**config.mk**
```make
export PLATFORM = ihp-sg13g2
export DESIGN_NAME = filt_addr_gen
export DESIGN_NICKNAME = d
export VERILOG_FILES = /design/src/rtl/filt_addr_gen.sv
export SDC_FILE = /design/constraint.sdc
export NUM_CORES = 1
export LEC_CHECK = 0
export BUFFER_PORTS_ARGS = -buffer_cell sg13g2_buf_2
export CAP_MARGIN = 10
export CORE_UTILIZATION = 52
export DETAILED_ROUTE_END_ITERATION = 8
export PLACE_DENSITY = 0.79
export SLEW_MARGIN = 5
export SYNTH_ARGS = -nofsm -noshare
export SYNTH_HDL_FRONTEND = slang
export SYNTH_SLANG_ARGS = --single-unit
export TNS_END_PERCENT = 20
```
**constraint.sdc**
```tcl
create_clock -name clk -period 2.1 [get_ports clk]
set_input_delay 0.42 -clock clk [delete_from_list [all_inputs] [get_ports clk]]
set_output_delay 0.42 -clock clk [all_outputs]
set_load 0.03 [all_outputs]
```
**src/rtl/filt_addr_gen.sv**
```systemverilog
// Strided word-address generator: first address 1 cycle after start, up to 1 address/cycle.
// Backpressure: addr is held until addr_valid & addr_ready; pause drops addr_valid without advancing.
module filt_addr_gen #(
    parameter int ADDR_W     = 32,
    parameter int CNT_W      = 32,
    parameter int BYTE_SHIFT = 4
) (
    input  logic              clk,
    input  logic              rst,
    input  logic              start,
    input  logic [ADDR_W-1:0] offset,
    input  logic [CNT_W-1:0]  filesize,
    input  logic [ADDR_W-1:0] stride,
    input  logic              pause,
    input  logic              abort,
    input  logic              addr_ready,
    output logic              addr_valid,
    output logic [ADDR_W-1:0] addr,
    output logic [CNT_W-1:0]  count,
    output logic              busy,
    output logic              done
);

    typedef enum logic [1:0] {
        ST_IDLE = 2'd0,
        ST_RUN  = 2'd1,
        ST_DONE = 2'd2
    } state_t;

    state_t            state_q, state_d;
    logic [ADDR_W-1:0] addr_q, addr_d;
    logic [CNT_W-1:0]  count_q, count_d;
    logic [ADDR_W-1:0] offset_q, offset_d;
    logic [CNT_W-1:0]  filesize_q, filesize_d;
    logic [ADDR_W-1:0] stride_q, stride_d;
    logic [ADDR_W-1:0] step;
    logic              fire;

    // Byte step per accepted address; overflow past ADDR_W is deliberately dropped.
    assign step       = stride_q << BYTE_SHIFT;
    assign addr_valid = (state_q == ST_RUN) && !pause;
    assign fire       = addr_valid && addr_ready;
    assign addr       = addr_q;
    assign count      = count_q;
    assign busy       = (state_q == ST_RUN);
    assign done       = (state_q == ST_DONE);

    always_comb begin
        state_d    = state_q;
        addr_d     = addr_q;
        count_d    = count_q;
        offset_d   = offset_q;
        filesize_d = filesize_q;
        stride_d   = stride_q;
        case (state_q)
            ST_IDLE, ST_DONE: begin
                if (abort) begin
                    state_d = ST_IDLE;
                end else if (start) begin
                    offset_d   = offset;
                    filesize_d = filesize;
                    stride_d   = stride;
                    addr_d     = offset;
                    count_d    = '0;
                    state_d    = (filesize != '0) ? ST_RUN : ST_DONE;
                end
            end
            ST_RUN: begin
                // A fire coincident with abort is still consumed, but the job ends in IDLE.
                if (fire) begin
                    count_d = count_q + CNT_W'(1);
                    addr_d  = addr_q + step;
                    if (abort) begin
                        state_d = ST_IDLE;
                    end else if (count_q + CNT_W'(1) == filesize_q) begin
                        state_d = ST_DONE;
                    end
                end else if (abort) begin
                    state_d = ST_IDLE;
                end
            end
            default: state_d = ST_IDLE;
        endcase
    end

    always_ff @(posedge clk) begin
        if (rst) begin
            state_q    <= ST_IDLE;
            addr_q     <= '0;
            count_q    <= '0;
            offset_q   <= '0;
            filesize_q <= '0;
            stride_q   <= '0;
        end else begin
            state_q    <= state_d;
            addr_q     <= addr_d;
            count_q    <= count_d;
            offset_q   <= offset_d;
            filesize_q <= filesize_d;
            stride_q   <= stride_d;
        end
    end

endmodule

```
==> Word level (Yosys, flattened, before mapping) <==
Index checks and enable logic that the tools add are counted.
{ "word_totals": {"ff_bits": 126, "input_bits": 102, "out_inout_bits": 67, "wordCells": 43} }
{ "classes": {"add_sub_neg": 2, "n_eq_ne": 9, "n_mux": 16, "bitwise_logic": 1, "reduce_logical": 10} }
{ "op_table": {"columns": ["cell", "n"], "rows": [
  ["$mux 32", 6],
  ["$pmux 32 s2", 2],
  ["$add 32x1->32 const B", 1],
  ["$add 32x32->32", 1],
  ["$eq 32x32->1", 1],
  ["$reduce_bool 32->1", 1],
  ["$mux 2", 7],
  ["$ne 3x2->1 const B", 2],
  ["$reduce_and 3->1", 2],
  ["$ne 2x2->1 const B", 2],
  ["$pmux 2 s2", 1],
  ["$reduce_and 4->1", 1],
  ["$ne 3x3->1 const B", 1],
  ["$eq 2x1->1 const B", 1],
  ["$eq 2x2->1 const B", 1],
  ["$logic_and 1x1->1", 2],
  ["$logic_not 2->1", 1],
  ["$ne 2x1->1 const B", 1],
  ["$reduce_bool 2->1", 1],
  ["$reduce_or 2->1", 1],
  ["$logic_not 1->1", 1],
  ["$not 1->1", 1]
]} }

==> Logic depth before layout (Yosys ltp) <==
Gate-level depths: netlist of run 1.
{ "depth": {"word_depth": 6, "mapped_depth": 16, "mapped_depth_nobuf": 12} }

==> Worst setup path before layout of run 1 <==
OpenSTA, ideal clock, no wires.
{ "synth_timing": {"path_type": "register to register", "startpoint": "register count_q[2] (netlist: count[2])", "endpoint": "register state_q[0]", "setup_ps": 124, "arrival_ps": 2277, "required_ps": 1976, "path_slack_ps": -300, "stages_incl_launch_ff": 17, "path_buffers": 4, "period_less_slack_ps": 2400, "cell_sequence": "dfrbpq_1 > buf_8 > nand4_1 > buf_4 > nor4_2 > nand4_1 > nor3_2 > and2_1 > buf_8 > and4_1 > buf_4 > nand2_2 > xnor2_1 > nor4_2 > nand4_1 > a22oi_1 > nor2_1"} }
{ "synth_via": {"elab_chain_cells": 4} }
{ "synth_lines": {"columns": ["item", "line_no", "text"], "rows": [
  ["start, declared", "32", "logic [CNT_W-1:0] count_q, count_d;"],
  ["start signal, assigned", "97", "count_q <= count_d;"],
  ["$add 32x1->32", "75", "end else if (count_q + CNT_W'(1) == filesize_q) begin"],
  ["$eq 32x32->1", "75", null],
  ["$ne 3x2->1 (no line)", null, null],
  ["$reduce_and 3->1 (no line)", null, null],
  ["end signal, assigned", "95", "state_q <= state_d;"],
  ["end, declared", "30", "state_t state_q, state_d;"]
]} }
Every way passes these cells.
A chain may end at the register's enable or synchronous reset.

==> Worst setup path after layout of run 1 <==
{ "layout_timing": {"startpoint": "register stride_q[4]", "endpoint": "register addr_q[30] (netlist: addr[30])"} }
{ "layout_via": {"elab_chain_cells": 3} }
{ "layout_lines": {"columns": ["item", "line_no", "text"], "rows": [
  ["start, declared", "35", "logic [ADDR_W-1:0] stride_q, stride_d;"],
  ["start signal, assigned", "100", "stride_q <= stride_d;"],
  ["$add 32x32->32", "72", "addr_d = addr_q + step;"],
  ["$mux 32", "70", "if (fire) begin"],
  ["$pmux 32 s2", "55", "case (state_q)"],
  ["end signal, assigned", "96", "addr_q <= addr_d;"],
  ["end, declared", "31", "logic [ADDR_W-1:0] addr_q, addr_d;"]
]} }
Every way passes these cells. The select of a mux whose other input is x is not followed.

==> impl_results.md, run 1 <==
- Number of top-level pins: 169
- N_taps: 0
- Final setup fails: 0
- Slew at the pin with the worst max-slew slack: between 200 and 300 ps
- DRT iter0 DRCs: between 400 and 500
- Area share of the largest cell type after synthesis: about two fifths
- CTS tree: done
- Via/cell ratio: roughly 5.8
- Detailed Place HPWL: 27700 um
- Max Cap Viol: 0
- N_diodes: 0
- H-tree depth: 5
- Cell count of the worst reg-to-reg path: 14
- Average cell area after synthesis: between 10 and 15 um2
- Power density normalized to cell area: between 300 and 400 nW/um2
- Total CTS buffers: about 50
- Setup repair after global routing missed its margin: true
- Max Clock Skew: 9.585 ps
- Multiplexer share of the synthesized area: approximately 1.3%
- Cts-stage hold buffer count: 0
- Compound-gate portion of the synthesized area: between 10% and 20%
- Dominant cell by count in the synthesized netlist: nand2_1
- Minimum clock period after layout: 2085 ps
- WL per Instance: approximately 23 um
- Number of instances in the placed design: approximately 1500
- Final non-filler cell total: roughly 1500
- Max Transition Viols Final: 0
- Ratio of cells with drive above 1 in the final layout: 17.03%
- Data required time at the worst endpoint: 2330 ps
- Vertical die dimension: about 210 um
- Final Cycle Share: between 90 and 100%
- DIE WIDTH: between 200 and 250 um
- Result of the run: finished with violations
- Total negative setup slack: 0 ps
- Top cell types by occurrence after synthesis: 187 x nand2_1, 137 x a21oi_1, 126 x dfrbpq_1
- Largest family of logic cells by synthesized area: simple AND/OR/NAND/NOR gates
- Mapped cell area: between 15000 and 20000 um2
- Global-route congestion overflow total: 0
- Worst vdd rail ir drop: between 9 and 10 mV
- Launch point of the worst path: stride_q[4]
- Number of buffers inserted by port buffering: 164
- Post-layout utilization of the core: 67.82%
- Number of clock sinks seen by CTS: between 100 and 150
- Predominant post-synthesis flop cell: dfrbpq_1
- Pin count of the biggest net entering global routing: 17
- Area contributors post-synth: dfrbpq_1 40%, nand2_1 8.8%, a21oi_1 8.1%
- Type of element launching the critical path: flop
- Remaining antenna violation count after routing: 0
- Total routing resource utilization after global routing: a little over a tenth
- Starting density of the core: 52.75%
- Worst R2R End: addr[30]
- Worst R2R Start: stride_q[4]
- Worst skew pair latency: 370 ps
- Cell taking the most area after synthesis: dfrbpq_1
- Critical Path AT: between 2000 and 2500 ps
- Clock Tree Buf Depth: 3
- Cell count after synthesis: around 1100
- Failing checks: fanout limit
- Pins over their fanout limit: 1
- Routed wire length: ~36000 um
- Peak fanout along the critical path: 7
- Kind of path behind the tightest hold check: input pin to flop
- Parity-gate share of the synthesized area counting xor and xnor cells: roughly 5.4%
- Design Power: about 7.2 mW
- Number of hold violations in the final report: 0
- Total number of yosys warnings: 1
- Worst max-slew margin expressed relative to the limit: between 80% and 90%
- Clock-pin transition on the worst setup and hold timing paths: roughly 30 ps
- Setup slack of the most critical reg-to-reg path: 10 ps
- Distinct cell type count after synthesis: 33
- First-pass GRT wire length: ~55000 um
- Core Footprint: 29150 um2
- GP Congestion: ~0.55
- Number of storage elements in the synthesis netlist: between 100 and 150
- Minimum hold slack: 219.4 ps
- Number of global-route vias before repair: about 8600
- Number of nets in the layout: 1627
- Total via count after detailed routing: approximately 8800
- Crit path to: addr[30]
- Signed area change from the synthesized netlist to the final layout: 28.58%
- Simple-gate share of the synthesized area: between 20% and 30%
- Number of core rows: 45
- Fill cell total of the finished layout: approximately 1500
- WS Path Type: flop to flop
- Count of TritonRoute iterations in the first routing pass: 5
- Fmax: between 400 and 500 MHz
- Kind of end point of the critical path: flop
- Clock tree root buffer cell: buf_8
- Antenna violations before repair: 0
- Leak pwr: approximately 700 nW
- Die Area: 42830 um2
- Count of unresolved DRC violations after routing: 0
- Sequential area share after synthesis: 40.15%
## area by class of cell
| type | count | area, um2 | share of cell area (%) |
|---|---|---|---|
| Multi-Input combinational cell | 851 | 8159 | 41.27 |
| Sequential cell | 126 | 6198 | 31.35 |
| Timing Repair Buffer | 334 | 2767 | 14.00 |
| Clock buffer | 51 | 1519 | 7.682 |
| Tie cell | 126 | 914.5 | 4.626 |
| Inverter | 37 | 201.4 | 1.019 |
| Clock inverter | 2 | 10.89 | 0.05507 |
## worst min path at each step
stage                  start            end  slack, ps  cells after the start
6_report          stride[18]   stride_q[18]        220                      3
3_5_place_dp         addr[3]        addr[3]        290                      2
5_1_grt           stride[12]   stride_q[12]        200                      3
2_1_floorplan  filesize_q[7]  filesize_q[7]        290                      2
3_3_place_gp         addr[3]        addr[3]        280                      2
4_1_cts           stride[18]   stride_q[18]        200                      3
## power by group
| group | internal (mW) | switching, mW | total [mW] |
|---|---|---|---|
| Combinational | 0.219 | 0.346 | 0.565 |
| Clock | 2.27 | 0.927 | 3.20 |
| Sequential | 3.37 | 0.0607 | 3.43 |
| Total | 5.86 | 1.33 | 7.19 |
## worst max-delay path, stage by stage (launching register included)
cell      delay (ps)
dfrbpq_1         170
or2_2            160
nand4_1           50
and3_1           130
nand3_1          150
a221oi_1         170
o21ai_1          100
buf_4            110
a221oi_1         170
a21o_1           170
nand2_2           60
a221oi_1         150
buf_2            120
xnor2_1           70
a221oi_1         140
## registers in the layout (all words and copies together), names as in the netlist
register and cells:
state_q 2, addr 32, filesize_q 32, stride_q 28
count 32
## placed cells by master, fill, tap and decap left out, types with 19 or more instances in the layout
master / Yosys / routed
a21oi_1: 137 / 137
nand3_1: 29 / 29
xnor2_1: 38 / 38
a22oi_1: 35 / 35
xor2_1: 19 / 19
nor3_1: 31 / 30
buf_1: 106 / 158
nor2_1: 105 / 101
buf_2: 2 / 176
tiehi: 1 / 126
nand2_1: 187 / 185
inv_1: 37 / 39
buf_8: 4 / 34
o21ai_1: 91 / 91
nand4_1: 20 / 20
dfrbpq_1: 126 / 112
## cell families after synthesis
family,count (synthesis)
compound gates,296
buf+inv,151
flops,126
mux,11
simple gates,487
other cells,1
xor+xnor,57
## through the flow
stage	setup WS (ps)	cell area [um2]
final	14.56	19770
after floorplan	-161.4	16300
after global routing	-193.5	19770
after detailed placement	-141.7	17990
after CTS	-3.155	19640
after global placement	-51.71	17990
## repair_timing
action	CTS	global route
gates resized for setup	8	22
setup endpoints to repair	5	12
setup buffers	11	10
pin swaps	12	22
## routing by layer
layer	vias up	GRT usage (%)	wire, um
Metal5	-	0	35
Metal4	2	0.2290	1444
Metal3	243	17.01	15340
Metal2	3925	27.82	18720
Metal1	4636	-	-
Note: power is estimated with default switching activity, not from simulation.
==> run 2, diff against run 1 <==
CELL_PAD_IN_SITES_DETAIL_PLACEMENT = 1   (was not set)
CELL_PAD_IN_SITES_GLOBAL_PLACEMENT = 1   (was not set)
CORE_UTILIZATION = 40   (was 52)
==> impl_results.md, run 2 (same netlist as run 1, synthesis figures left out) <==
- Pin count of the biggest net entering global routing: 17 (unchanged)
- Worst skew pair latency: 370 ps (about the same)
- Most used cells in the layout excluding fill and tap cells: 187 x nand2_1, 182 x buf_2, 157 x buf_1 (was 185 x nand2_1, 176 x buf_2, 158 x buf_1)
- Kind of path behind the tightest hold check: input pin to flop (unchanged)
- Clock tree root buffer cell: buf_8 (unchanged)
- Max Clock Skew: 6.144 ps (was 9.585 ps)
- Max Transition Viols Final: 0 (unchanged)
- Result of the run: finished with violations (unchanged)
- Number of buffers inserted by port buffering: 164 (unchanged)
- Fill cell total of the finished layout: 2772 (was 1485)
- Number of global-route vias before repair: 9161 (was 8644)
- Design Power: 7.217 mW (was 7.192 mW)
- N_taps: 0 (unchanged)
- Max Cap Viol: 0 (unchanged)
- Clock-pin transition on the worst setup and hold timing paths: 30 ps (about the same)
- Failing checks: fanout limit, setup timing (was fanout limit)
- Die Area: 53390 um2 (was 42830 um2)
- DIE WIDTH: 231.1 um (was 207.0 um)
- Area of placed instances: 18130 um2 (was 17990 um2)
- Finished Cell Area: 19830 um2 (was 19770 um2)
- Minimum clock period after layout: 2228 ps (was 2085 ps)
- Grt peak-use layer: Metal2 (unchanged)
- Worst vdd rail ir drop: 14.14 mV (was 9.815 mV)
- Metal2 Use GR: 26.50% (was 27.82%)
- Slew at the pin with the worst max-slew slack: 405.7 ps (was 295.5 ps)
- Bufs and invs on worst path: 5 (was 2)
- Cells along the critical path: nand4_1, buf_2, nor4_2, buf_2, buf_2, buf_2, xnor2_1, nand3_1, nor4_2, nand4_1, nor4_2, nand4_1, buf_1, a21oi_2 (was or2_2, nand4_1, and3_1, nand3_1, a221oi_1, o21ai_1, buf_4, a221oi_1, a21o_1, nand2_2, a221oi_1, buf_2, xnor2_1, a221oi_1)
- Number of instances in the placed design: 1471 (was 1454)
- Global-route track usage on Metal4: 0% (was 0.2290%)
- Worst stage delay on the critical path: 220 ps (was 170 ps)
- Number of clock sinks seen by CTS: 126 (unchanged)
- N_diodes: 0 (unchanged)
- Number of core rows: 51 (was 45)
- WS Path Type: flop to flop (unchanged)
- Core Footprint: 37660 um2 (was 29150 um2)
- Ratio of cells with drive above 1 in the final layout: 16.74% (was 17.03%)
- Pins over their fanout limit: 1 (unchanged)
- First-pass GRT wire length: 63210 um (was 55030 um)
- Data required time at the worst endpoint: 2340 ps (was 2330 ps)
- Routed wire length: 40500 um (was 35540 um)
- Signed area change from the synthesized netlist to the final layout: 28.96% (was 28.58%)
- Total CTS buffers: 49 (unchanged)
- Number of hold violations in the final report: 0 (unchanged)
- Starting density of the core: 40.82% (was 52.75%)
- GP Congestion: 0.5355 (was 0.5494)
- Count of TritonRoute iterations in the first routing pass: 4 (was 5)
- Type of element launching the critical path: flop (unchanged)
- Final setup fails: 5 (was 0)
- Critical-path top delay cell: nor4_2 (was dfrbpq_1)
- Remaining antenna violation count after routing: 0 (unchanged)
- Number of nets in the layout: 1635 (was 1627)
- Fmax: 448.8 MHz (was 479.5 MHz)
- Worst max-slew margin expressed relative to the limit: 83.82% (was 88.22%)
- Cts-stage hold buffer count: 0 (unchanged)
- Worst slack, placed: -138.9 ps (was -141.7 ps)
- Most repeated library cell on the critical path: buf_2 (was a221oi_1)
- Peak fanout along the critical path: 3 (was 7)
- Final non-filler cell total: 1535 (was 1527)
- Via/cell ratio: 5.764 (was 5.767)
- Number of top-level pins: 169 (unchanged)
- Most common cell after layout, fill and taps aside: nand2_1 (unchanged)
- Critical Path AT: 2470 ps (was 2310 ps)
- Count of unresolved DRC violations after routing: 0 (unchanged)
- Kind of end point of the critical path: flop (unchanged)
- Final Cycle Share: 106.1% (was 99.31%)
- Leak pwr: 1050 nW (was 700.4 nW)
- WL per Instance: 26.38 um (was 23.28 um)
- Vertical die dimension: 231.1 um (was 207.0 um)
- Antenna violations before repair: 0 (unchanged)
- Total routing resource utilization after global routing: 9.960% (was 10.98%)
- DRT iter0 DRCs: 470 (was 486)
- Fin worst setup slack: -128.3 ps (was 14.56 ps)
- Minimum hold slack: 227.3 ps (was 219.4 ps)
- Power density normalized to cell area: 364.0 nW/um2 (was 363.8 nW/um2)
- Global-route congestion overflow total: 0 (unchanged)
- Total negative setup slack: -341.1 ps (was 0 ps)
- CTS tree: done (unchanged)
- Total via count after detailed routing: 8847 (was 8806)
- Family with the most delay on the worst path: simple AND/OR/NAND/NOR gates (was compound AO/OA/AOI/OAI gates)
- Global Route Metal3 Usage: 14.62% (was 17.01%)
- Setup repair after global routing missed its margin: true (unchanged)
- H-tree depth: 5 (unchanged)
- Clock Tree Buf Depth: 3 (unchanged)
- Detailed Place HPWL: 31990 um (was 27700 um)
- Post-layout utilization of the core: 52.65% (was 67.82%)
## run 2: final cells by class
class	count	area, um2	area share, %
Multi-Input combinational cell	851	8141	41.06
Sequential cell	126	6183	31.19
Timing Repair Buffer	342	2858	14.41
Clock buffer	51	1519	7.659
Tie cell	126	914.5	4.612
Inverter	37	201.4	1.016
Clock inverter	2	10.89	0.05490
## run 2: worst paths after layout
check,from,endpoint,slack (ps),cells past startpoint
setup / recovery,count[3],state_q[1],-130,14
hold reg to reg,addr[3],addr[3],300,2
hold / removal,stride[1],stride_q[1],230,3
setup reg to reg,count[3],state_q[1],-130,14
## run 2: what timing repair did
action	CTS	global route
setup buffers	5	6
pin swaps	15	12
resized for setup	9	12
endpoints found under the setup margin	10	13
## run 2: worst min-delay path, stage by stage
cell	delay (ps)
buf_2	60
nand2_1	30
a21oi_1	50
## run 2: per-layer routing
metal,wire (um),vias up
Metal2,23010,4042
Metal5,0,-
Metal1,-,4652
Metal3,16590,153
Metal4,897,0
## run 2: power by group
group	total (mW)	switching [mW]	internal [mW]
combinational	0.583	0.363	0.220
clock	3.21	0.939	2.27
sequential	3.43	0.0582	3.37
total	7.22	1.36	5.86
==> run 3, diff against run 2 <==
ABC_AREA = 1   (was not set)
CORE_UTILIZATION = 39   (was 40)
==> impl_results.md, run 3 <==
- Total CTS buffers: 49 (unchanged)
- Total number of yosys warnings: 1 (unchanged)
- Max Transition Viols Final: 0 (unchanged)
- Multiplexer share of the synthesized area: 0% (was 1.298%)
- Largest family of logic cells by synthesized area: simple AND/OR/NAND/NOR gates (unchanged)
- Total negative setup slack: -8185 ps (was -341.1 ps)
- Vertical die dimension: 223.2 um (was 231.1 um)
- N_taps: 0 (unchanged)
- Switching power total: 1.441 mW (was 1.361 mW)
- P_int: 5.921 mW (was 5.855 mW)
- Predominant post-synthesis flop cell: dfrbpq_1 (unchanged)
- Data required time at the worst endpoint: 2340 ps (about the same)
- GP Congestion: 0.5342 (was 0.5355)
- H-tree depth: 5 (unchanged)
- Clock tree root buffer cell: buf_8 (unchanged)
- Number of nets in the layout: 1679 (was 1635)
- Routed wire length: 39620 um (was 40500 um)
- Cell count after synthesis: 1028 (was 1129)
- Leak pwr: 880.8 nW (was 1050 nW)
- Area share of the largest cell type after synthesis: 44.67% (was 40.15%)
- Worst max-slew margin expressed relative to the limit: 88.60% (was 83.82%)
- Remaining antenna violation count after routing: 0 (unchanged)
- Portion of total power attributed to sequential cells: 47.1% (was 47.5%)
- Top cell types by occurrence after synthesis: 152 x nand2_1, 148 x inv_1, 137 x a21oi_1 (was 187 x nand2_1, 137 x a21oi_1, 126 x dfrbpq_1)
- Total routing resource utilization after global routing: 10.55% (was 9.960%)
- N_diodes: 0 (unchanged)
- Sequential area share after synthesis: 44.67% (was 40.15%)
- WS Path Type: flop to flop (unchanged)
- Failing checks: fanout limit, setup timing (unchanged)
- Mapped cell area: 13820 um2 (was 15380 um2)
- Finished Cell Area: 19460 um2 (was 19830 um2)
- First-pass GRT wire length: 61930 um (was 63210 um)
- Power density normalized to cell area: 378.3 nW/um2 (was 364.0 nW/um2)
- Type of element launching the critical path: flop (unchanged)
- Result of the run: finished with violations (unchanged)
- Number of buffers inserted by port buffering: 164 (unchanged)
- Fill cell total of the finished layout: 2604 (was 2772)
- Number of hold violations in the final report: 0 (unchanged)
- Die Area: 49830 um2 (was 53390 um2)
- Average cell area after synthesis: 13.44 um2 (was 13.62 um2)
- Cts-stage hold buffer count: 0 (unchanged)
- Max Cap Viol: 0 (unchanged)
- Max Clock Skew: 5.631 ps (was 6.144 ps)
- Core Footprint: 34760 um2 (was 37660 um2)
- Switching share of total power: 19.57% (was 18.86%)
- Peak fanout along the critical path: 3 (unchanged)
- Starting density of the core: 39.75% (was 40.82%)
- Minimum clock period after layout: 2895 ps (was 2228 ps)
- Distinct cell type count after synthesis: 29 (was 33)
- DIE WIDTH: 223.2 um (was 231.1 um)
- Worst skew pair latency: 370 ps (about the same)
- Most used cells in the layout excluding fill and tap cells: 244 x buf_1, 179 x buf_2, 148 x inv_1 (was 187 x nand2_1, 182 x buf_2, 157 x buf_1)
- Setup repair after global routing missed its margin: true (unchanged)
- Kind of path behind the tightest hold check: input pin to flop (unchanged)
- DRT iter0 DRCs: 413 (was 470)
- Number of global-route vias before repair: 8999 (was 9161)
- Pins over their fanout limit: 1 (unchanged)
- WL per Instance: 25.09 um (was 26.38 um)
- Via/cell ratio: 5.446 (was 5.764)
- Number of clock sinks seen by CTS: 126 (unchanged)
- Compound-gate portion of the synthesized area: 19.99% (was 18.86%)
- Final setup fails: 27 (was 5)
- Simple-gate share of the synthesized area: 21.81% (was 27.03%)
- Cell taking the most area after synthesis: dfrbpq_1 (unchanged)
- Number of storage elements in the synthesis netlist: 126 (unchanged)
- Portion of total power attributed to combinational logic: 9.0% (was 8.1%)
- Parity-gate share of the synthesized area counting xor and xnor cells: 4.517% (was 5.382%)
- Number of core rows: 49 (was 51)
- Most common cell after layout, fill and taps aside: buf_1 (was nand2_1)
- Number of top-level pins: 169 (unchanged)
- Kind of end point of the critical path: flop (unchanged)
- Worst vdd rail ir drop: 5.657 mV (was 14.14 mV)
- Dominant cell by count in the synthesized netlist: nand2_1 (unchanged)
- Final Cycle Share: 137.9% (was 106.1%)
- Pin count of the biggest net entering global routing: 17 (unchanged)
- Signed area change from the synthesized netlist to the final layout: 40.85% (was 28.96%)
- Fin worst setup slack: -795.3 ps (was -128.3 ps)
- Ratio of cells with drive above 1 in the final layout: 19.57% (was 16.74%)
- Critical Path AT: 3140 ps (was 2470 ps)
- Total via count after detailed routing: 8600 (was 8847)
- Clock-pin transition on the worst setup and hold timing paths: 30 ps (about the same)
- CTS tree: done (unchanged)
- Area contributors post-synth: dfrbpq_1 45%, a21oi_1 9.0%, nand2_1 8.0% (was dfrbpq_1 40%, nand2_1 8.8%, a21oi_1 8.1%)
- Design Power: 7.363 mW (was 7.217 mW)
- Clock Tree Buf Depth: 3 (unchanged)
- Count of TritonRoute iterations in the first routing pass: 4 (unchanged)
- Clock network power share: 43.9% (was 44.4%)
- Antenna violations before repair: 0 (unchanged)
- Fmax: 345.4 MHz (was 448.8 MHz)
- Slew at the pin with the worst max-slew slack: 285.9 ps (was 405.7 ps)
- Count of unresolved DRC violations after routing: 0 (unchanged)
- Detailed Place HPWL: 29370 um (was 31990 um)
- Area of placed instances: 17280 um2 (was 18130 um2)
- Global-route congestion overflow total: 0 (unchanged)
==> run 3: final cells by class <==
| cell class | count | area, um2 | area share, % |
|---|---|---|---|
| tie cells | 126 | 914.5 | 4.698 |
| flip-flops and latches | 126 | 6187 | 31.79 |
| inverters | 150 | 823.7 | 4.232 |
| clock buffers | 51 | 1519 | 7.803 |
| repair buffers | 423 | 3418 | 17.56 |
| clock inverters | 2 | 10.89 | 0.05593 |
| multi-input cells | 701 | 6590 | 33.86 |
==> run 3: through the flow <==
step	cells	worst slack [ps]	hold WS [ps]	util (%)
2_1_floorplan	1153	-559.9	273.6	-
3_3_place_gp	1467	-582.2	284.2	49.72
3_5_place_dp	1467	-693.2	288.8	49.72
4_1_cts	1571	-801.5	183.0	55.59
5_1_grt	1579	-1089	178.0	55.99
6_report	1579	-795.3	200.6	55.99
==> run 3: critical path, cell delays in order, from the launching register on <==
cell      delay [ps]
dfrbpq_2         190
nand2_2           60
nor3_2           110
nand4_1          100
buf_2            110
nor3_2            90
nand4_1          210
nor3_2           140
nand4_1          120
buf_2            120
nor3_2           100
buf_2            110
nand3_1          130
buf_2            130
nor2_2            50
nand2_2           70
xnor2_1          130
xnor2_1          130
nor3_2           100
nand4_1          130
nor3_2            90
nand3_1          120
nand2_2           70
nand2_2           50
nand2_2           30
nor2b_2           90
==> run 3: cells by family (layout without fill, tap and decap cells) <==
group / Yosys count / after routing
buffers and inverters: 200 / 626
AO/OA/AOI/OAI: 294 / 294
other: 1 / 126
AND/OR/NAND/NOR: 364 / 364
XOR/XNOR: 43 / 43
flip-flops: 126 / 126
==> run 3: per-layer routing <==
metal	share of wire (%)	global-route usage [%]	wire length, um
Metal2	56	27.68	22050
Metal3	41	15.42	16130
Metal4	3.6	0.5233	1437
Metal5	0	0	0
==> run 3: repair_timing <==
action,in CTS,in global routing
setup buffers,51,8
resized for setup,40,21
setup endpoints to repair,26,34
endpoints found under the hold margin,0,0
pin swaps,18,15
==> run 3: worst paths after layout <==
kind                                    start       endpoint  slack, ps  cells past startpoint
worst max-delay path                 count[1]     state_q[1]       -800                     25
worst min-delay path                      rst       count[8]        200                      2
worst max register to register       count[1]     state_q[1]       -800                     25
worst min register to register  filesize_q[6]  filesize_q[6]        300                      2
==> run 3: power groups by stage <==
stage | Combinational [mW] | Clock (mW) | Sequential, mW
finish | 0.663 | 3.23 | 3.47
global route | 0.743 | 3.39 | 3.48
CTS | 0.647 | 3.26 | 3.47
detailed placement | 0.622 | 0 | 3.49
global placement | 0.605 | 0 | 3.49
floorplan | 0.330 | 0 | 3.52
